[src/rtl/truth_table_pkg.sv]
// Shared types and sizes for the truth-table sweeper: FSM states and
// vector/counter widths used by the top, the interface and the tracker.
package truth_table_pkg;

  typedef enum logic [1:0] {
    IDLE = 2'd0,
    RUN  = 2'd1,
    DONE = 2'd2
  } state_t;

  localparam int N_VEC = 16;
  localparam int IDX_W = 4;
  localparam int CNT_W = 5;

endpackage

[src/rtl/truth_table_sweeper_if.sv]
// Bundle between lab control / function block (master side) and the
// sweeper (slave side).
interface truth_table_sweeper_if;
  import truth_table_pkg::*;

  logic             start;
  logic [N_VEC-1:0] expected;
  logic [IDX_W-1:0] dut_in;
  logic             dut_f;
  logic             busy;
  logic             done;
  logic [N_VEC-1:0] signature;
  logic             match;
  logic [CNT_W-1:0] mismatch_cnt;
  logic [IDX_W-1:0] first_fail;

  modport master (
    output start, expected, dut_f,
    input  dut_in, busy, done, signature, match, mismatch_cnt, first_fail
  );

  modport slave (
    input  start, expected, dut_f,
    output dut_in, busy, done, signature, match, mismatch_cnt, first_fail
  );

endinterface

[src/rtl/tt_compare_tracker.sv]
// Counts mismatching captures during a sweep and remembers the index of
// the first one. Cleared when a new sweep is accepted.
module tt_compare_tracker
  import truth_table_pkg::*;
(
  input  logic             clk,
  input  logic             rst_n,
  input  logic             clear,
  input  logic             capture,
  input  logic [IDX_W-1:0] idx,
  input  logic             f,
  input  logic             exp_bit,
  output logic [CNT_W-1:0] mismatch_cnt,
  output logic [IDX_W-1:0] first_fail
);

  logic [CNT_W-1:0] cnt_reg;
  logic [IDX_W-1:0] first_reg;
  logic             miss;

  assign miss = capture && (f != exp_bit);

  always_ff @(posedge clk or negedge rst_n) begin
    if (!rst_n) begin
      cnt_reg   <= '0;
      first_reg <= '0;
    end else if (clear) begin
      cnt_reg   <= '0;
      first_reg <= '0;
    end else if (miss) begin
      // a zero count means no earlier mismatch in this sweep
      if (cnt_reg == '0) begin
        first_reg <= idx;
      end
      cnt_reg <= cnt_reg + 1'b1;
    end
  end

  assign mismatch_cnt = cnt_reg;
  assign first_fail   = first_reg;

endmodule

[src/rtl/truth_table_sweeper.sv]
// Steps a 4-input function block through all 16 vectors, holding each for
// SETTLE_CYCLES+1 clocks, and captures f into a signature checked against expected.
module truth_table_sweeper
  import truth_table_pkg::*;
#(
  parameter int SETTLE_CYCLES = 2
) (
  input logic                  clk,
  input logic                  rst_n,
  truth_table_sweeper_if.slave bus
);

  localparam logic [7:0]       SETTLE_LAST = 8'(SETTLE_CYCLES);
  localparam logic [IDX_W-1:0] IDX_LAST    = IDX_W'(N_VEC - 1);

  state_t           state_reg;
  state_t           state_next;
  logic [IDX_W-1:0] idx_reg;
  logic [7:0]       settle_reg;
  logic [N_VEC-1:0] expected_q;
  logic [N_VEC-1:0] signature_reg;
  logic             match_reg;
  logic             accept;
  logic             capture;
  logic [CNT_W-1:0] mismatch_cnt;
  logic [IDX_W-1:0] first_fail;

  assign accept  = (state_reg == IDLE) && bus.start;
  assign capture = (state_reg == RUN) && (settle_reg == SETTLE_LAST);

  always_comb begin
    state_next = state_reg;
    case (state_reg)
      IDLE:    if (bus.start) state_next = RUN;
      RUN:     if (capture && (idx_reg == IDX_LAST)) state_next = DONE;
      DONE:    state_next = IDLE;
      default: state_next = IDLE;
    endcase
  end

  always_ff @(posedge clk or negedge rst_n) begin
    if (!rst_n) begin
      state_reg <= IDLE;
    end else begin
      state_reg <= state_next;
    end
  end

  always_ff @(posedge clk or negedge rst_n) begin
    if (!rst_n) begin
      idx_reg       <= '0;
      settle_reg    <= '0;
      expected_q    <= '0;
      signature_reg <= '0;
      match_reg     <= 1'b0;
    end else if (accept) begin
      expected_q    <= bus.expected;
      idx_reg       <= '0;
      settle_reg    <= '0;
      signature_reg <= '0;
      match_reg     <= 1'b0;
    end else if (state_reg == RUN) begin
      if (capture) begin
        // idx wraps 15->0 on the same edge that leaves RUN
        signature_reg[idx_reg] <= bus.dut_f;
        idx_reg                <= idx_reg + 1'b1;
        settle_reg             <= '0;
      end else begin
        settle_reg <= settle_reg + 8'd1;
      end
    end else if (state_reg == DONE) begin
      match_reg <= (mismatch_cnt == '0);
    end
  end

  tt_compare_tracker u_tracker (
    .clk          (clk),
    .rst_n        (rst_n),
    .clear        (accept),
    .capture      (capture),
    .idx          (idx_reg),
    .f            (bus.dut_f),
    .exp_bit      (expected_q[idx_reg]),
    .mismatch_cnt (mismatch_cnt),
    .first_fail   (first_fail)
  );

  // match is derived live during the done cycle, then held in match_reg
  assign bus.busy         = (state_reg == RUN);
  assign bus.done         = (state_reg == DONE);
  assign bus.dut_in       = (state_reg == RUN) ? idx_reg : '0;
  assign bus.signature    = signature_reg;
  assign bus.match        = (state_reg == DONE) ? (mismatch_cnt == '0) : match_reg;
  assign bus.mismatch_cnt = mismatch_cnt;
  assign bus.first_fail   = first_fail;

endmodule

[src/flat_wrapper.sv]
// flat-port wrapper written by rule: the top's interface ports become plain ports
module truth_table_sweeper_flat import truth_table_pkg::*;
#(
  parameter int SETTLE_CYCLES = 2
)
  (clk, rst_n, bus_start, bus_expected, bus_dut_f, bus_dut_in, bus_busy, bus_done, bus_signature, bus_match, bus_mismatch_cnt, bus_first_fail);
  truth_table_sweeper_if bus_i ();
  input logic clk;
  input logic rst_n;
  input wire logic [$bits(bus_i.start)-1:0] bus_start;
  input wire logic [$bits(bus_i.expected)-1:0] bus_expected;
  input wire logic [$bits(bus_i.dut_f)-1:0] bus_dut_f;
  output wire logic [$bits(bus_i.dut_in)-1:0] bus_dut_in;
  output wire logic [$bits(bus_i.busy)-1:0] bus_busy;
  output wire logic [$bits(bus_i.done)-1:0] bus_done;
  output wire logic [$bits(bus_i.signature)-1:0] bus_signature;
  output wire logic [$bits(bus_i.match)-1:0] bus_match;
  output wire logic [$bits(bus_i.mismatch_cnt)-1:0] bus_mismatch_cnt;
  output wire logic [$bits(bus_i.first_fail)-1:0] bus_first_fail;
  assign bus_i.start = bus_start;
  assign bus_i.expected = bus_expected;
  assign bus_i.dut_f = bus_dut_f;
  assign bus_dut_in = bus_i.dut_in;
  assign bus_busy = bus_i.busy;
  assign bus_done = bus_i.done;
  assign bus_signature = bus_i.signature;
  assign bus_match = bus_i.match;
  assign bus_mismatch_cnt = bus_i.mismatch_cnt;
  assign bus_first_fail = bus_i.first_fail;
  truth_table_sweeper #(.SETTLE_CYCLES(SETTLE_CYCLES)) u_core (.clk(clk), .rst_n(rst_n), .bus(bus_i));
endmodule
[config.mk]
export PLATFORM = ihp-sg13g2
export DESIGN_NAME = truth_table_sweeper_flat
export DESIGN_NICKNAME = d
export VERILOG_FILES = /design/src/rtl/truth_table_pkg.sv /design/src/rtl/truth_table_sweeper_if.sv /design/src/rtl/tt_compare_tracker.sv /design/src/rtl/truth_table_sweeper.sv /design/src/flat_wrapper.sv
export SDC_FILE = /design/constraint.sdc
export NUM_CORES = 1
export LEC_CHECK = 0
export ABC_CLOCK_PERIOD_IN_PS = 2200
export BUFFER_PORTS_ARGS = -buffer_cell sg13g2_buf_2
export CORE_MARGIN = 20
export CORE_UTILIZATION = 25
export CTS_CLUSTER_DIAMETER = 100
export DETAILED_ROUTE_END_ITERATION = 6
export PLACE_DENSITY = 0.39
export SLEW_MARGIN = 15
export SYNTH_ARGS = -nofsm -noshare
export SYNTH_HDL_FRONTEND = slang
export SYNTH_SLANG_ARGS = --single-unit
[constraint.sdc]
create_clock -name clk -period 2.2 [get_ports clk]
set_input_delay 0.44 -clock clk [delete_from_list [all_inputs] [get_ports clk]]
set_output_delay 0.44 -clock clk [all_outputs]
set_load 0.05 [all_outputs]
[ihp-sg13g2_excerpts/config.mk]
# Excerpt of ihp-sg13g2/config.mk
# The design's config.mk overrides what is set with ?=.
export DONT_USE_CELLS += \
sg13g2_lgcp_1 \
sg13g2_sighold \
sg13g2_slgcp_1 \
sg13g2_dfrbp_2
export IO_PLACER_V ?= Metal2
export IO_PLACER_H ?= Metal3
export MIN_ROUTING_LAYER    ?= Metal2
export MAX_ROUTING_LAYER    ?= Metal5
[ihp-sg13g2_excerpts/tech.lef]
# Excerpt of ihp-sg13g2/lef/sg13g2_tech.lef
LAYER Metal1
  TYPE ROUTING ;
  DIRECTION HORIZONTAL ;
  PITCH 0.42 ;
  WIDTH 0.16 ;
END Metal1
LAYER Metal2
  TYPE ROUTING ;
  DIRECTION VERTICAL ;
  PITCH 0.48 ;
  WIDTH 0.20 ;
END Metal2
LAYER Metal3
  TYPE ROUTING ;
  DIRECTION HORIZONTAL ;
  PITCH 0.42 ;
  WIDTH 0.20 ;
END Metal3
LAYER Metal4
  TYPE ROUTING ;
  DIRECTION VERTICAL ;
  PITCH 0.48 ;
  WIDTH 0.20 ;
END Metal4
LAYER Metal5
  TYPE ROUTING ;
  DIRECTION HORIZONTAL ;
  PITCH 0.42 ;
  WIDTH 0.20 ;
END Metal5
# Excerpt of ihp-sg13g2/lef/sg13g2_stdcell.lef
SITE CoreSite
  CLASS CORE ;
  SIZE 0.48 BY 3.78 ;
END CoreSite
[ihp-sg13g2_excerpts/setRC.tcl]
# Excerpt of ihp-sg13g2/setRC.tcl
# Resistance in kohm and capacitance in pF, per um of wire. Final timing uses extracted values instead.
set_layer_rc -layer Metal2 -resistance 2.53519E-03 -capacitance 1.69121E-04
set_layer_rc -layer Metal3 -resistance 1.54329E-03 -capacitance 1.82832E-04
set_layer_rc -layer Metal4 -resistance 6.31424E-04 -capacitance 1.66454E-04
set_layer_rc -layer Metal5 -resistance 6.84051E-04 -capacitance 8.57431E-05
set_wire_rc -signal -resistance 2.07259E-03 -capacitance 1.73072E-04
set_wire_rc -clock -resistance 2.48603E-03 -capacitance 1.44812E-04
[ihp-sg13g2_excerpts/cells.lib]
/* Parts of the Liberty data used for synthesis and timing (excerpt, values as in the source).
   Cells: for some kinds of gate, the type with the most instances after synthesis of run 1. It also
   covers part of the worst setup path after layout of run 1. Some of that path's arcs have their
   delay table, with only the index points near the path's slews and loads. Of an arc's conditions,
   only those that set its delay on the path are kept. Further tables are examples, with their first
   few index points only. Everything else is left out. */
/* ihp-sg13g2/lib/sg13g2_stdcell_typ_1p20V_25C.lib */
library (sg13g2_stdcell_typ_1p20V_25C) {
  delay_model : table_lookup;
  capacitive_load_unit (1,pf);
  leakage_power_unit : "1pW";
  time_unit : "1ns";
  voltage_unit : "1V";
  nom_temperature : 25;
  nom_voltage : 1.2;
  operating_conditions (sg13g2_stdcell_typ_1p20V_25C) {
    process : 1;
    temperature : 25;
    voltage : 1.2;
  }
  power_lut_template (POWER_7x7ds1) {
    variable_1 : input_transition_time;
    variable_2 : total_output_net_capacitance;
  }
  lu_table_template (TIMING_DELAY_7x7ds1) {
    variable_1 : input_net_transition;
    variable_2 : total_output_net_capacitance;
  }
  power_lut_template (passive_POWER_7x1ds1) {
    variable_1 : input_transition_time;
  }
  cell (sg13g2_a21oi_1) {
    area : 9.072;
    cell_leakage_power : 114.477;
    pin (Y) {
      direction : "output";
      function : "!((A1*A2)+B1)";
    }
    pin (A1) {
      direction : "input";
      capacitance : 0.00301392;
      rise_capacitance : 0.00298592;
      fall_capacitance : 0.00304192;
    }
    pin (A2) {
      direction : "input";
      capacitance : 0.00304949;
      rise_capacitance : 0.00309582;
      fall_capacitance : 0.00300316;
    }
    pin (B1) {
      direction : "input";
      capacitance : 0.00287829;
      rise_capacitance : 0.0029488;
      fall_capacitance : 0.00280779;
    }
  }
  cell (sg13g2_dfrbpq_1) {
    area : 48.9888;
    cell_leakage_power : 510.516;
    pin (Q) {
      direction : "output";
      function : "IQ";
      timing () {
        related_pin : "CLK";
        timing_sense : non_unate;
        timing_type : rising_edge;
        cell_rise (TIMING_DELAY_7x7ds1) {
          index_1 ("0.0186, 0.0966");
          index_2 ("0.039, 0.0648, 0.108");
          values ( \
            "0.264872, 0.336742, 0.456284", \
            "0.303134, 0.374646, 0.494267" \
          );
        }
      }
    }
    pin (CLK) {
      direction : "input";
      capacitance : 0.00276968;
      rise_capacitance : 0.00296935;
      fall_capacitance : 0.00253673;
      internal_power () {
        rise_power (passive_POWER_7x1ds1) {
          index_1 ("0.0186, 0.0966, 0.174");
          values ( \
            "0.0110468, 0.0106605, 0.0106869" \
          );
        }
      }
    }
    pin (D) {
      direction : "input";
      capacitance : 0.00141962;
      rise_capacitance : 0.00140953;
      fall_capacitance : 0.00142972;
    }
    pin (RESET_B) {
      direction : "input";
      capacitance : 0.00508666;
      rise_capacitance : 0.00509659;
      fall_capacitance : 0.00507838;
    }
    ff (IQ,IQN) {
      clear : "RESET_B'";
      clocked_on : "CLK";
      next_state : "D";
    }
  }
  cell (sg13g2_mux2_1) {
    area : 18.144;
    cell_leakage_power : 246.339;
    pin (X) {
      direction : "output";
      function : "(!S*A0)+(S*A1)";
      timing () {
        related_pin : "S";
        timing_sense : negative_unate;
        timing_type : combinational;
        when : "(A0 * !A1)";
        cell_fall (TIMING_DELAY_7x7ds1) {
          index_1 ("0.3294, 0.6408, 1.263");
          index_2 ("0.001, 0.0234");
          values ( \
            "0.223782, 0.289763", \
            "0.268417, 0.334422", \
            "0.330238, 0.396961" \
          );
        }
      }
      internal_power () {
        related_pin : "S";
        rise_power (POWER_7x7ds1) {
          index_1 ("0.0186, 0.0966");
          index_2 ("0.001, 0.0234, 0.039");
          values ( \
            "0.00907677, 0.00945737, 0.00948487", \
            "0.00898543, 0.00934673, 0.00940513" \
          );
        }
      }
    }
    pin (A0) {
      direction : "input";
      capacitance : 0.00278055;
      rise_capacitance : 0.00282301;
      fall_capacitance : 0.00273808;
    }
    pin (A1) {
      direction : "input";
      capacitance : 0.00288461;
      rise_capacitance : 0.0029269;
      fall_capacitance : 0.00284232;
    }
    pin (S) {
      direction : "input";
      capacitance : 0.00505031;
      rise_capacitance : 0.00509659;
      fall_capacitance : 0.00500403;
    }
  }
  cell (sg13g2_mux4_1) {
    area : 38.1024;
    pin (X) {
      direction : "output";
      function : "(A0*(!S0*!S1))+(A1*(S0*!S1))+(A2*(!S0*S1))+(A3*(S0*S1))";
      timing () {
        related_pin : "A2";
        timing_sense : positive_unate;
        timing_type : combinational;
        cell_fall (TIMING_DELAY_7x7ds1) {
          index_1 ("0.0186, 0.0966");
          index_2 ("0.001, 0.0234, 0.039");
          values ( \
            "0.169884, 0.250933, 0.290518", \
            "0.201829, 0.282889, 0.322916" \
          );
        }
      }
      timing () {
        related_pin : "S0";
        timing_sense : negative_unate;
        timing_type : combinational;
        when : "(A2 * !A3 * S1)";
        cell_fall (TIMING_DELAY_7x7ds1) {
          index_1 ("0.174, 0.3294");
          index_2 ("0.001, 0.0234");
          values ( \
            "0.259685, 0.3404", \
            "0.296848, 0.377372" \
          );
        }
      }
    }
    pin (A0) {
      direction : "input";
      capacitance : 0.0027824;
      rise_capacitance : 0.00282588;
      fall_capacitance : 0.00273892;
    }
    pin (A1) {
      direction : "input";
      capacitance : 0.00275974;
      rise_capacitance : 0.00280055;
      fall_capacitance : 0.00271894;
    }
    pin (A2) {
      direction : "input";
      capacitance : 0.00278105;
      rise_capacitance : 0.0028228;
      fall_capacitance : 0.0027393;
    }
    pin (A3) {
      direction : "input";
      capacitance : 0.00284281;
      rise_capacitance : 0.00288339;
      fall_capacitance : 0.00280222;
    }
    pin (S0) {
      direction : "input";
      capacitance : 0.00824878;
      rise_capacitance : 0.00983066;
      fall_capacitance : 0.0066669;
    }
    pin (S1) {
      direction : "input";
      capacitance : 0.00501805;
      rise_capacitance : 0.0050733;
      fall_capacitance : 0.0049628;
    }
  }
  cell (sg13g2_nor4_2) {
    area : 21.7728;
    pin (Y) {
      direction : "output";
      function : "!(A+B+C+D)";
      timing () {
        related_pin : "C";
        timing_sense : negative_unate;
        timing_type : combinational;
        cell_rise (TIMING_DELAY_7x7ds1) {
          index_1 ("0.0966, 0.174");
          index_2 ("0.001, 0.0468, 0.078");
          values ( \
            "0.115165, 0.392629, 0.577629", \
            "0.13108, 0.416917, 0.602156" \
          );
        }
      }
    }
    pin (A) {
      direction : "input";
      capacitance : 0.00575888;
      rise_capacitance : 0.00569235;
      fall_capacitance : 0.0058254;
    }
    pin (B) {
      direction : "input";
      capacitance : 0.00571716;
      rise_capacitance : 0.00569981;
      fall_capacitance : 0.0057345;
    }
    pin (C) {
      direction : "input";
      capacitance : 0.00567206;
      rise_capacitance : 0.00570015;
      fall_capacitance : 0.00564397;
    }
    pin (D) {
      direction : "input";
      capacitance : 0.00553397;
      rise_capacitance : 0.00571868;
      fall_capacitance : 0.00534926;
    }
  }
  cell (sg13g2_o21ai_1) {
    area : 9.072;
    cell_leakage_power : 126.64;
    pin (Y) {
      direction : "output";
      function : "!((A1+A2)*B1)";
    }
    pin (A1) {
      direction : "input";
      capacitance : 0.00337155;
      rise_capacitance : 0.00346418;
      fall_capacitance : 0.00327892;
    }
    pin (A2) {
      direction : "input";
      capacitance : 0.0033406;
      rise_capacitance : 0.00352754;
      fall_capacitance : 0.00315366;
    }
    pin (B1) {
      direction : "input";
      capacitance : 0.00320963;
      rise_capacitance : 0.00329962;
      fall_capacitance : 0.00311964;
    }
  }
  cell (sg13g2_xnor2_1) {
    area : 14.5152;
    pin (Y) {
      direction : "output";
      function : "!(A^B)";
      timing () {
        related_pin : "B";
        timing_sense : positive_unate;
        timing_type : combinational;
        when : "A";
        cell_fall (TIMING_DELAY_7x7ds1) {
          index_1 ("0.0186, 0.0966, 0.174");
          index_2 ("0.001, 0.0234");
          values ( \
            "0.0719399, 0.16319", \
            "0.103958, 0.197621", \
            "0.124748, 0.219568" \
          );
        }
      }
    }
    pin (A) {
      direction : "input";
      capacitance : 0.00562179;
      rise_capacitance : 0.00565498;
      fall_capacitance : 0.0055886;
    }
    pin (B) {
      direction : "input";
      capacitance : 0.00508831;
      rise_capacitance : 0.00510961;
      fall_capacitance : 0.00506701;
    }
  }
}
# Use of the excerpt's cells after synthesis of run 1
# synth_cells_by_type
lib_cell	count	total_area_um2
dfrbpq_1	56	2743.4
mux2_1	26	471.7
a21oi_1	20	181.4
o21ai_1	19	172.4
mux4_1	5	190.5
xnor2_1	4	58.1
nor4_2	1	21.8
other types (22)	117	1155.8
total	248	4995.0

# Cell delays on the worst setup path of the routed design of run 1
# Extracted parasitics: loads include the wires, and delays are computed at the effective capacitance, not at the whole load.
# layout_path_start
path_kind	register to register
launch_clk_at_ns	0.1751
# layout_path_arcs
lib_cell	pins	edges	input_wire_delay_ns	in_slew_ns	load_cap_pF	arc_delay_ns
dfrbpq_1	CLK to Q	rise to rise	0.0000	0.0301	0.0679	0.3503
mux4_1	S0 to X	rise to fall	0.0013	0.2784	0.0065	0.3043
mux4_1	A2 to X	fall to fall	0.0001	0.0517	0.0076	0.2074
xnor2_1	B to Y	fall to fall	0.0001	0.0509	0.0184	0.1567
nor4_2	C to Y	fall to rise	0.0002	0.1251	0.0315	0.3078
mux2_1	S to X	rise to fall	0.0004	0.3474	0.0029	0.2320
# layout_capture
t_arrival_ns	1.7358
t_required_ns	2.2594
setup_slack_ns	0.5236

==> reports/metrics.cfg, run 1 <==
[run_status]
status=completed

[synthesis]
yosys-top-cells-area=dfrbpq_1, mux2_1, mux4_1
ys_ff_latch=56
yosysWarningCount=1
synth.avg_cell_area_um2=20.1
synth.top_cell.area_share=0.549
postSynth.topFlopCell=dfrbpq_1
synth_cells=248
synth.cell_area_mm2=0.00500
yosysTopAreaCell=dfrbpq_1
yosysUniqueCellTypes=29
synth_nets=268
seq_area_frac_synth=0.549

[route]
drc=0
vias_per_cell=6.34
drt-initial-drc-count=73
via_count=2048
routed_wl_um=10200
dr.pass1.iters=4
wl_per_cell_um=31.7
final_antenna_net_count=0

[sta]
rsz0062_at_grt=false
drv_slew=0
setup_viol=0
fin_ws_ns=0.524
period_share=0.762
period_minus_slack_ns=1.68
tightest_slew_ns=0.374
drv_fanout=0
report.final.hold_viol_count=0
fin_skew_ns=0.00133
max_slew_margin=0.851
max_freq_mhz=597
setup_tns_ns=0

[grt]
grt_overflow=0
grt_use_total=0.0432
grt_pass1_vias=2281
grt_max_degree=9
antenna_found_initial=0
grt_pass1_wl_um=15700

[clocking]
root_buffer=buf_8
clk_path_buf_depth=2
cts_tree=built
postCtsSetupBuffers=0
ctsHtreeMaxLevel=3
cts_inserted_buffers=9
clock_sinks=56
clk_pin_slew_worst_paths_ns=0.03
insertion_delay_ns=0.18
cts_hold_buf=0
cts.repair.resized=0

[power_and_ir_drop]
ir_drop_uv=6830
swShare=0.268
p_int_mw=2.40
p_seq_frac=0.570
leakagePower_nw=868
combPwrFrac=0.265
powerDensity_mw_per_mm2=578
clkPwrFrac=0.165
p_sw_uw=880

[finish]
area_growth_pct=13.8
finalNetCount=345
diodes=0
layout_commonest_cell=dfrbpq_1
layout_common_cells=dfrbpq_1, buf_2, buf_1
drive_gt1_frac=0.195
n_fill_cell=1299
fin_util=0.296
fin_area_mm2=0.00568

[setup_path]
cp.required_ns=2.26
path_class=register to register
worst_path_largest_cell_delay_ns=0.35
cp_max_fo=7
worstPathArrival_ns=1.74
slowest_stage=dfrbpq_1
critPathLaunchType=register
worstPathCellList=mux4_1 -> mux4_1 -> xnor2_1 -> nor4_2 -> mux2_1
cp_top_family=multiplexers
end_kind=register
critPathBufInv=0
critical_path.most_common_cell=mux4_1

[job]
cap_viol_max_count=0

[place]
port_buffers=51
dp_slack_ns=0.521
hpwl_um=7870
gp_congestion=0.502
place_area_mm2=0.00547

[die]
nWellTaps=0
dieArea_mm2=0.0329
die_w_um=181
dieHeight_um=181
rows=36
coreArea_mm2=0.0192
io_pins=52
initial_core_util=0.260

[hold_path]
hp-class=register to register

[synthesized netlist by cell type, types with 3 or more instances]
cell,n
nand2_1,11
or3_1,4
nor2b_1,4
buf_1,12
nand2b_1,4
or2_1,3
xnor2_1,4
nor4_1,3
nor2_1,14
o21ai_1,19
and2_1,16
mux4_1,5
mux2_1,26
xor2_1,4
a21oi_1,20
dfrbpq_1,56
nand4_1,11
inv_1,4
nand3_1,12
[layout make-up]
class | instances | area (um2) | area share
clock buffers | 9 | 212 | 0.0373
repair buffers | 84 | 702 | 0.124
flip-flops and latches | 56 | 2740 | 0.483
inverters | 5 | 29.0 | 0.00511
multi-input cells | 169 | 2000 | 0.351
[worst register-to-register path, stage by stage (launching register included)]
cell and delay [ns]:
dfrbpq_1 0.35, mux4_1 0.31, mux4_1 0.21, xnor2_1 0.16, nor4_2 0.31, mux2_1 0.23
[final timing paths]
path / startpoint / to / slack (ns) / cells after the start
worst max register to register: u_core.idx_reg[2] / u_core.u_tracker.first_fail[2] / 0.52 / 5
worst max-delay path: u_core.idx_reg[2] / u_core.u_tracker.first_fail[2] / 0.52 / 5
min in group asynchronous: rst_n / u_core.expected_q[3] / 0.47 / 1
max in group asynchronous: rst_n / u_core.match_reg / 1.19 / 3
worst min register to register: u_core.bus.signature[5] / u_core.bus.signature[5] / 0.31 / 2
worst min-delay path: u_core.bus.signature[5] / u_core.bus.signature[5] / 0.31 / 2
[cells by family (layout without fill, tap and decap cells)]
| logic type | count (synthesis) | count (layout) | share of synthesized area |
|---|---|---|---|
| AOI/OAI and AO/OA | 39 | 39 | 0.0708 |
| xor gates and xnor gates | 8 | 8 | 0.0232 |
| buffers and inverters | 23 | 98 | 0.0509 |
| DFF | 56 | 56 | 0.549 |
| muxes | 31 | 31 | 0.133 |
| and+or+nand+nor | 91 | 91 | 0.173 |
[power groups by stage]
stage | clock network [mW] | logic (mW) | registers [mW]
final | 0.542 | 0.869 | 1.87
after CTS | 0.562 | 0.884 | 1.88
after floorplan | 0 | 0.613 | 1.96
after global routing | 0.597 | 0.946 | 1.90
after global placement | 0 | 0.886 | 1.89
after detailed placement | 0 | 0.880 | 1.89
[per-stage QoR]
stage / hold WS, ns / std cells / power (mW)
after floorplan: 0.270 / 248 / 2.58
after CTS: 0.313 / 323 / 3.32
after detailed placement: 0.302 / 314 / 2.77
after global routing: 0.328 / 323 / 3.44
final: 0.308 / 323 / 3.28
after global placement: 0.301 / 314 / 2.78
[routing by layer]
| layer | routed length, um | track usage | up-vias |
|---|---|---|---|
| Metal3 | 5340 | 0.0815 | 21 |
| Metal1 | - | - | 1083 |
| Metal4 | 46 | 0 | 0 |
| Metal5 | 0 | 0 | - |
| Metal2 | 4860 | 0.0922 | 944 |
Note: power is estimated with default switching activity, not from simulation.
==> run 2, diff against run 1 <==
--- a/config.mk
+++ b/config.mk
@@ -5,7 +5,7 @@
 export SDC_FILE = /design/constraint.sdc
 export NUM_CORES = 1
 export LEC_CHECK = 0
-export ABC_CLOCK_PERIOD_IN_PS = 2200
+export ABC_CLOCK_PERIOD_IN_PS = 1700
 export BUFFER_PORTS_ARGS = -buffer_cell sg13g2_buf_2
 export CORE_MARGIN = 20
 export CORE_UTILIZATION = 25
==> constraint.sdc (replaced) <==
create_clock -name clk -period 1.7 [get_ports clk]
set_input_delay 0.34 -clock clk [delete_from_list [all_inputs] [get_ports clk]]
set_output_delay 0.34 -clock clk [all_outputs]
set_load 0.05 [all_outputs]
==> reports/metrics.cfg, run 2 (same netlist as run 1, synthesis figures left out) <==
[grt]
antenna_found_initial=0  ; unchanged
grt_pass1_wl_um=15800  ; +0.87%
grt_use_total=0.0431  ; -0.000118
grt_max_degree=9  ; unchanged
grt_pass1_vias=2281  ; unchanged
grt_overflow=0  ; unchanged

[route]
vias_per_cell=6.22  ; -2.0%
wl_per_cell_um=31.0  ; -2.1%
drt-initial-drc-count=48  ; -34%
via_count=2020  ; -1.4%
routed_wl_um=10100  ; -1.5%
drc=0  ; unchanged
final_antenna_net_count=0  ; unchanged
dr.pass1.iters=3  ; -1

[die]
dieArea_mm2=0.0329  ; unchanged
die_w_um=181  ; unchanged
dieHeight_um=181  ; unchanged
initial_core_util=0.260  ; unchanged
io_pins=52  ; unchanged
nWellTaps=0  ; unchanged
rows=36  ; unchanged
coreArea_mm2=0.0192  ; unchanged

[sta]
setup_tns_ns=0  ; unchanged
fin_skew_ns=0.00388  ; +0.00255 ns
drv_slew=0  ; unchanged
setup_viol=0  ; unchanged
max_freq_mhz=641  ; +7.4%
tightest_slew_ns=0.304  ; -0.0698 ns
report.final.hold_viol_count=0  ; unchanged
period_minus_slack_ns=1.56  ; -0.116 ns
rsz0062_at_grt=false
max_slew_margin=0.879  ; +0.0278
drv_fanout=0  ; unchanged
period_share=0.918  ; +0.156

[setup_path]
cp.required_ns=1.75  ; -0.51 ns
path_class=register to register
worstPathArrival_ns=1.61  ; -0.13 ns
critPathLaunchType=register
cp_max_fo=7  ; unchanged
end_kind=register
ff2ff_setup_slack_ns=0.14  ; -0.38 ns

[place]
gp_congestion=0.502  ; -0.12%
place_area_mm2=0.00551  ; +0.73%
hpwl_um=7830  ; -0.44%
dp.cells=316  ; +0.64%
port_buffers=51  ; unchanged

[finish]
area_growth_pct=14.6
finalNonFillerCells=325  ; +0.62%
diodes=0  ; unchanged
fin_area_mm2=0.00572  ; +0.70%
n_fill_cell=1302  ; +0.23%
layout_common_cells=buf_2, dfrbpq_1, buf_1
finalNetCount=347  ; +0.58%
drive_gt1_frac=0.212  ; +0.0173

[clocking]
insertion_delay_ns=0.18  ; about the same
ctsHtreeMaxLevel=3  ; unchanged
cts_inserted_buffers=9  ; unchanged
clk_path_buf_depth=2  ; unchanged
cts_tree=built
root_buffer=buf_8
clock_sinks=56  ; unchanged
postCtsSetupBuffers=0  ; unchanged
clk_pin_slew_worst_paths_ns=0.03  ; about the same
cts_hold_buf=0  ; unchanged
cts.repair.resized=0  ; unchanged

[power_and_ir_drop]
totalPowerFinal_mw=4.26  ; +30%
powerDensity_mw_per_mm2=745  ; +29%
leakagePower_nw=865  ; -0.40%
ir_drop_uv=8610  ; +26%

[run_status]
status=completed

[job]
cap_viol_max_count=0  ; unchanged

[hold_path]
hp-class=register to register

## run 2: final cells by class
cell class                 count  area, um2  area share
sequential                    56       2740       0.479
inverter                       5       29.0     0.00507
multi-input combinational    169       2000       0.349
clock buffer                   9        212      0.0371
timing repair buffer          86        742       0.130
## run 2: final timing paths
kind,startpoint,endpoint,cells after the start
setup / recovery,u_core.idx_reg[2],u_core.u_tracker.mismatch_cnt[3],7
hold / removal,u_core.settle_reg[7],u_core.settle_reg[7],1
setup reg to reg,u_core.idx_reg[2],u_core.u_tracker.mismatch_cnt[3],7
hold reg to reg,u_core.settle_reg[7],u_core.settle_reg[7],1
max in group asynchronous,rst_n,u_core.expected_q[9],3
min in group asynchronous,rst_n,u_core.idx_reg[2],1
## run 2: critical path, stage by stage (launching register included)
cell	delay [ns]
dfrbpq_1	0.33
mux4_1	0.29
mux4_1	0.20
xnor2_1	0.13
buf_1	0.15
buf_1	0.12
or3_1	0.15
a21oi_1	0.07
## run 2: where the power goes
group / internal (mW) / total (mW) / switching (mW)
logic: 0.484 / 1.13 / 0.647
clock network: 0.390 / 0.710 / 0.319
registers: 2.25 / 2.42 / 0.174
## run 2: metal layers
metal / global-route usage / share of wire / up-vias / wire [um]
Metal1: - / - / 1085 / -
Metal2: 0.0896 / 0.47 / 927 / 4770
Metal3: 0.0830 / 0.53 / 8 / 5300
Metal4: 0 / 0.0016 / 0 / 16
Metal5: 0 / 0 / - / 0
## run 2: stage by stage
step,utilization,worst slack [ns],hold WS [ns]
after floorplan,-,0.283,0.270
after global placement,0.287,0.186,0.289
after detailed placement,0.287,0.150,0.297
after CTS,0.298,0.128,0.307
after global routing,0.298,0.0178,0.326
final,0.298,0.140,0.303
==> run 3, diff against run 2 <==
--- a/config.mk
+++ b/config.mk
@@ -5,7 +5,7 @@
 export SDC_FILE = /design/constraint.sdc
 export NUM_CORES = 1
 export LEC_CHECK = 0
-export ABC_CLOCK_PERIOD_IN_PS = 1700
+export ABC_CLOCK_PERIOD_IN_PS = 1500
 export BUFFER_PORTS_ARGS = -buffer_cell sg13g2_buf_2
 export CORE_MARGIN = 20
 export CORE_UTILIZATION = 25
==> constraint.sdc (replaced) <==
create_clock -name clk -period 1.5 [get_ports clk]
set_input_delay 0.3 -clock clk [delete_from_list [all_inputs] [get_ports clk]]
set_output_delay 0.3 -clock clk [all_outputs]
set_load 0.05 [all_outputs]
==> reports/metrics.cfg, run 3 (same netlist as run 1, synthesis figures left out) <==
[place]
hpwl_um=7970  ; +1.8%
port_buffers=51  ; unchanged
gp_congestion=0.503  ; +0.18%

[setup_path]
cp_max_fo=8  ; +1
end_kind=register
critPathLaunchType=register
worstPathArrival_ns=1.47  ; -0.14 ns
path_class=register to register
ff2ff_setup_slack_ns=0.09  ; -0.05 ns
cp.required_ns=1.55  ; -0.20 ns
reg2reg_from=u_core.idx_reg[2]
reg2reg_depth=7  ; unchanged
r2r_end=u_core.u_tracker.mismatch_cnt[4]

[die]
coreArea_mm2=0.0192  ; unchanged
io_pins=52  ; unchanged
dieArea_mm2=0.0329  ; unchanged
initial_core_util=0.260  ; unchanged
rows=36  ; unchanged
die_w_um=181  ; unchanged
nWellTaps=0  ; unchanged
dieHeight_um=181  ; unchanged

[clocking]
ctsHtreeMaxLevel=3  ; unchanged
cts_hold_buf=0  ; unchanged
clock_sinks=56  ; unchanged
cts_inserted_buffers=9  ; unchanged
insertion_delay_ns=0.18  ; about the same
clk_pin_slew_worst_paths_ns=0.03  ; about the same
root_buffer=buf_8
cts_tree=built
clk_path_buf_depth=2  ; unchanged

[run_status]
status=completed

[hold_path]
whs_endpoint=u_core.settle_reg[7]
hp-class=register to register
hold_depth=1  ; unchanged
hold_start=u_core.settle_reg[7]

[grt]
grt_overflow=0  ; unchanged
antenna_found_initial=0  ; unchanged
grt_max_degree=9  ; unchanged
grt_use_total=0.0435  ; +0.000414
grt_pass1_vias=2278  ; -0.13%
grt_pass1_wl_um=15700  ; -0.95%

[finish]
n_fill_cell=1304  ; +0.15%
finalNetCount=356  ; +2.6%
diodes=0  ; unchanged
area_growth_pct=16.3
layout_common_cells=buf_2, dfrbpq_1, buf_1
drive_gt1_frac=0.225  ; +0.0122
layout_commonest_cell=buf_2
fin_util=0.302  ; +0.00435

[power_and_ir_drop]
powerDensity_mw_per_mm2=839  ; +13%
leakagePower_nw=859  ; -0.62%
ir_drop_uv=4450  ; -48%
totalPowerFinal_mw=4.87  ; +14%

[sta]
period_minus_slack_ns=1.41  ; -0.148 ns
max_slew_margin=0.886  ; +0.00753
rsz0062_at_grt=false
drv_fanout=0  ; unchanged
fin_skew_ns=0.00333  ; -0.000548 ns
max_freq_mhz=708  ; +10%
tightest_slew_ns=0.285  ; -0.0189 ns
drv_slew=0  ; unchanged
period_share=0.942  ; +0.0239
setup_viol=0  ; unchanged
holdWs_ns=0.301  ; -0.00221 ns
report.final.hold_viol_count=0  ; unchanged

[route]
routed_wl_um=10300  ; +1.9%
dr.pass1.iters=4  ; +1
wl_per_cell_um=30.8  ; -0.83%
drc=0  ; unchanged
drt-initial-drc-count=65  ; +35%
via_count=2043  ; +1.1%
final_antenna_net_count=0  ; unchanged
vias_per_cell=6.12  ; -1.6%

[job]
cap_viol_max_count=0  ; unchanged

## run 3: changes by cell type in the layout (fill, tap and decap cells not counted), sizes merged
cell,previous run,this run
buf,95,104
## run 3: worst max-delay path, stage by stage (launching register included)
cell and delay (ns):
dfrbpq_2 0.25, mux4_1 0.25, mux4_1 0.20, xnor2_1 0.12, buf_1 0.15, buf_1 0.11, or3_1 0.15, a21oi_1 0.06
## run 3: area by class of cell
class | count | area (um2) | area share
Multi-Input combinational cell | 169 | 2000 | 0.344
Sequential cell | 56 | 2750 | 0.473
Timing Repair Buffer | 95 | 822 | 0.142
Inverter | 5 | 29.0 | 0.00500
Clock buffer | 9 | 212 | 0.0366
## run 3: how the worst max path moves through the flow
stage | start | end
2_1_floorplan | u_core.idx_reg[2] | u_core.u_tracker.first_fail[1]
4_1_cts | u_core.idx_reg[2] | u_core.u_tracker.mismatch_cnt[4]
3_5_place_dp | u_core.idx_reg[2] | u_core.u_tracker.first_fail[2]
5_1_grt | u_core.idx_reg[2] | u_core.u_tracker.mismatch_cnt[4]
3_3_place_gp | u_core.idx_reg[2] | u_core.u_tracker.first_fail[1]
6_report | u_core.idx_reg[2] | u_core.u_tracker.mismatch_cnt[4]
## run 3: repair_timing
item | CTS | global route
resized for setup | 1 | 1
setup endpoints to repair | 6 | 5
pin swaps | 1 | 1
setup buffers | 1 | 2
endpoints found under the hold margin | 0 | 0
## run 3: routing by layer
metal	vias up	wire, um	share of wire	global-route usage
Metal5	-	0	0	0
Metal4	0	50	0.0049	0
Metal3	11	5380	0.52	0.0838
Metal2	920	4850	0.47	0.0906
Metal1	1112	-	-	-
## run 3: power breakdown
group | total [mW] | internal [mW] | switching [mW]
clock | 0.800 | 0.442 | 0.358
combinational | 1.34 | 0.573 | 0.762
sequential | 2.74 | 2.55 | 0.186
total | 4.87 | 3.56 | 1.31
## run 3: stage by stage
stage / worst slack, ns / instance area, um2 / cells / setup TNS [ns]
global placement: 0.0396 / 5550 / 322 / 0
CTS: 0.0636 / 5780 / 332 / 0
detailed placement: -0.0137 / 5550 / 322 / -0.0663
finish: 0.0874 / 5810 / 334 / 0
global route: 0.00846 / 5810 / 334 / 0
floorplan: 0.0829 / 5000 / 248 / 0
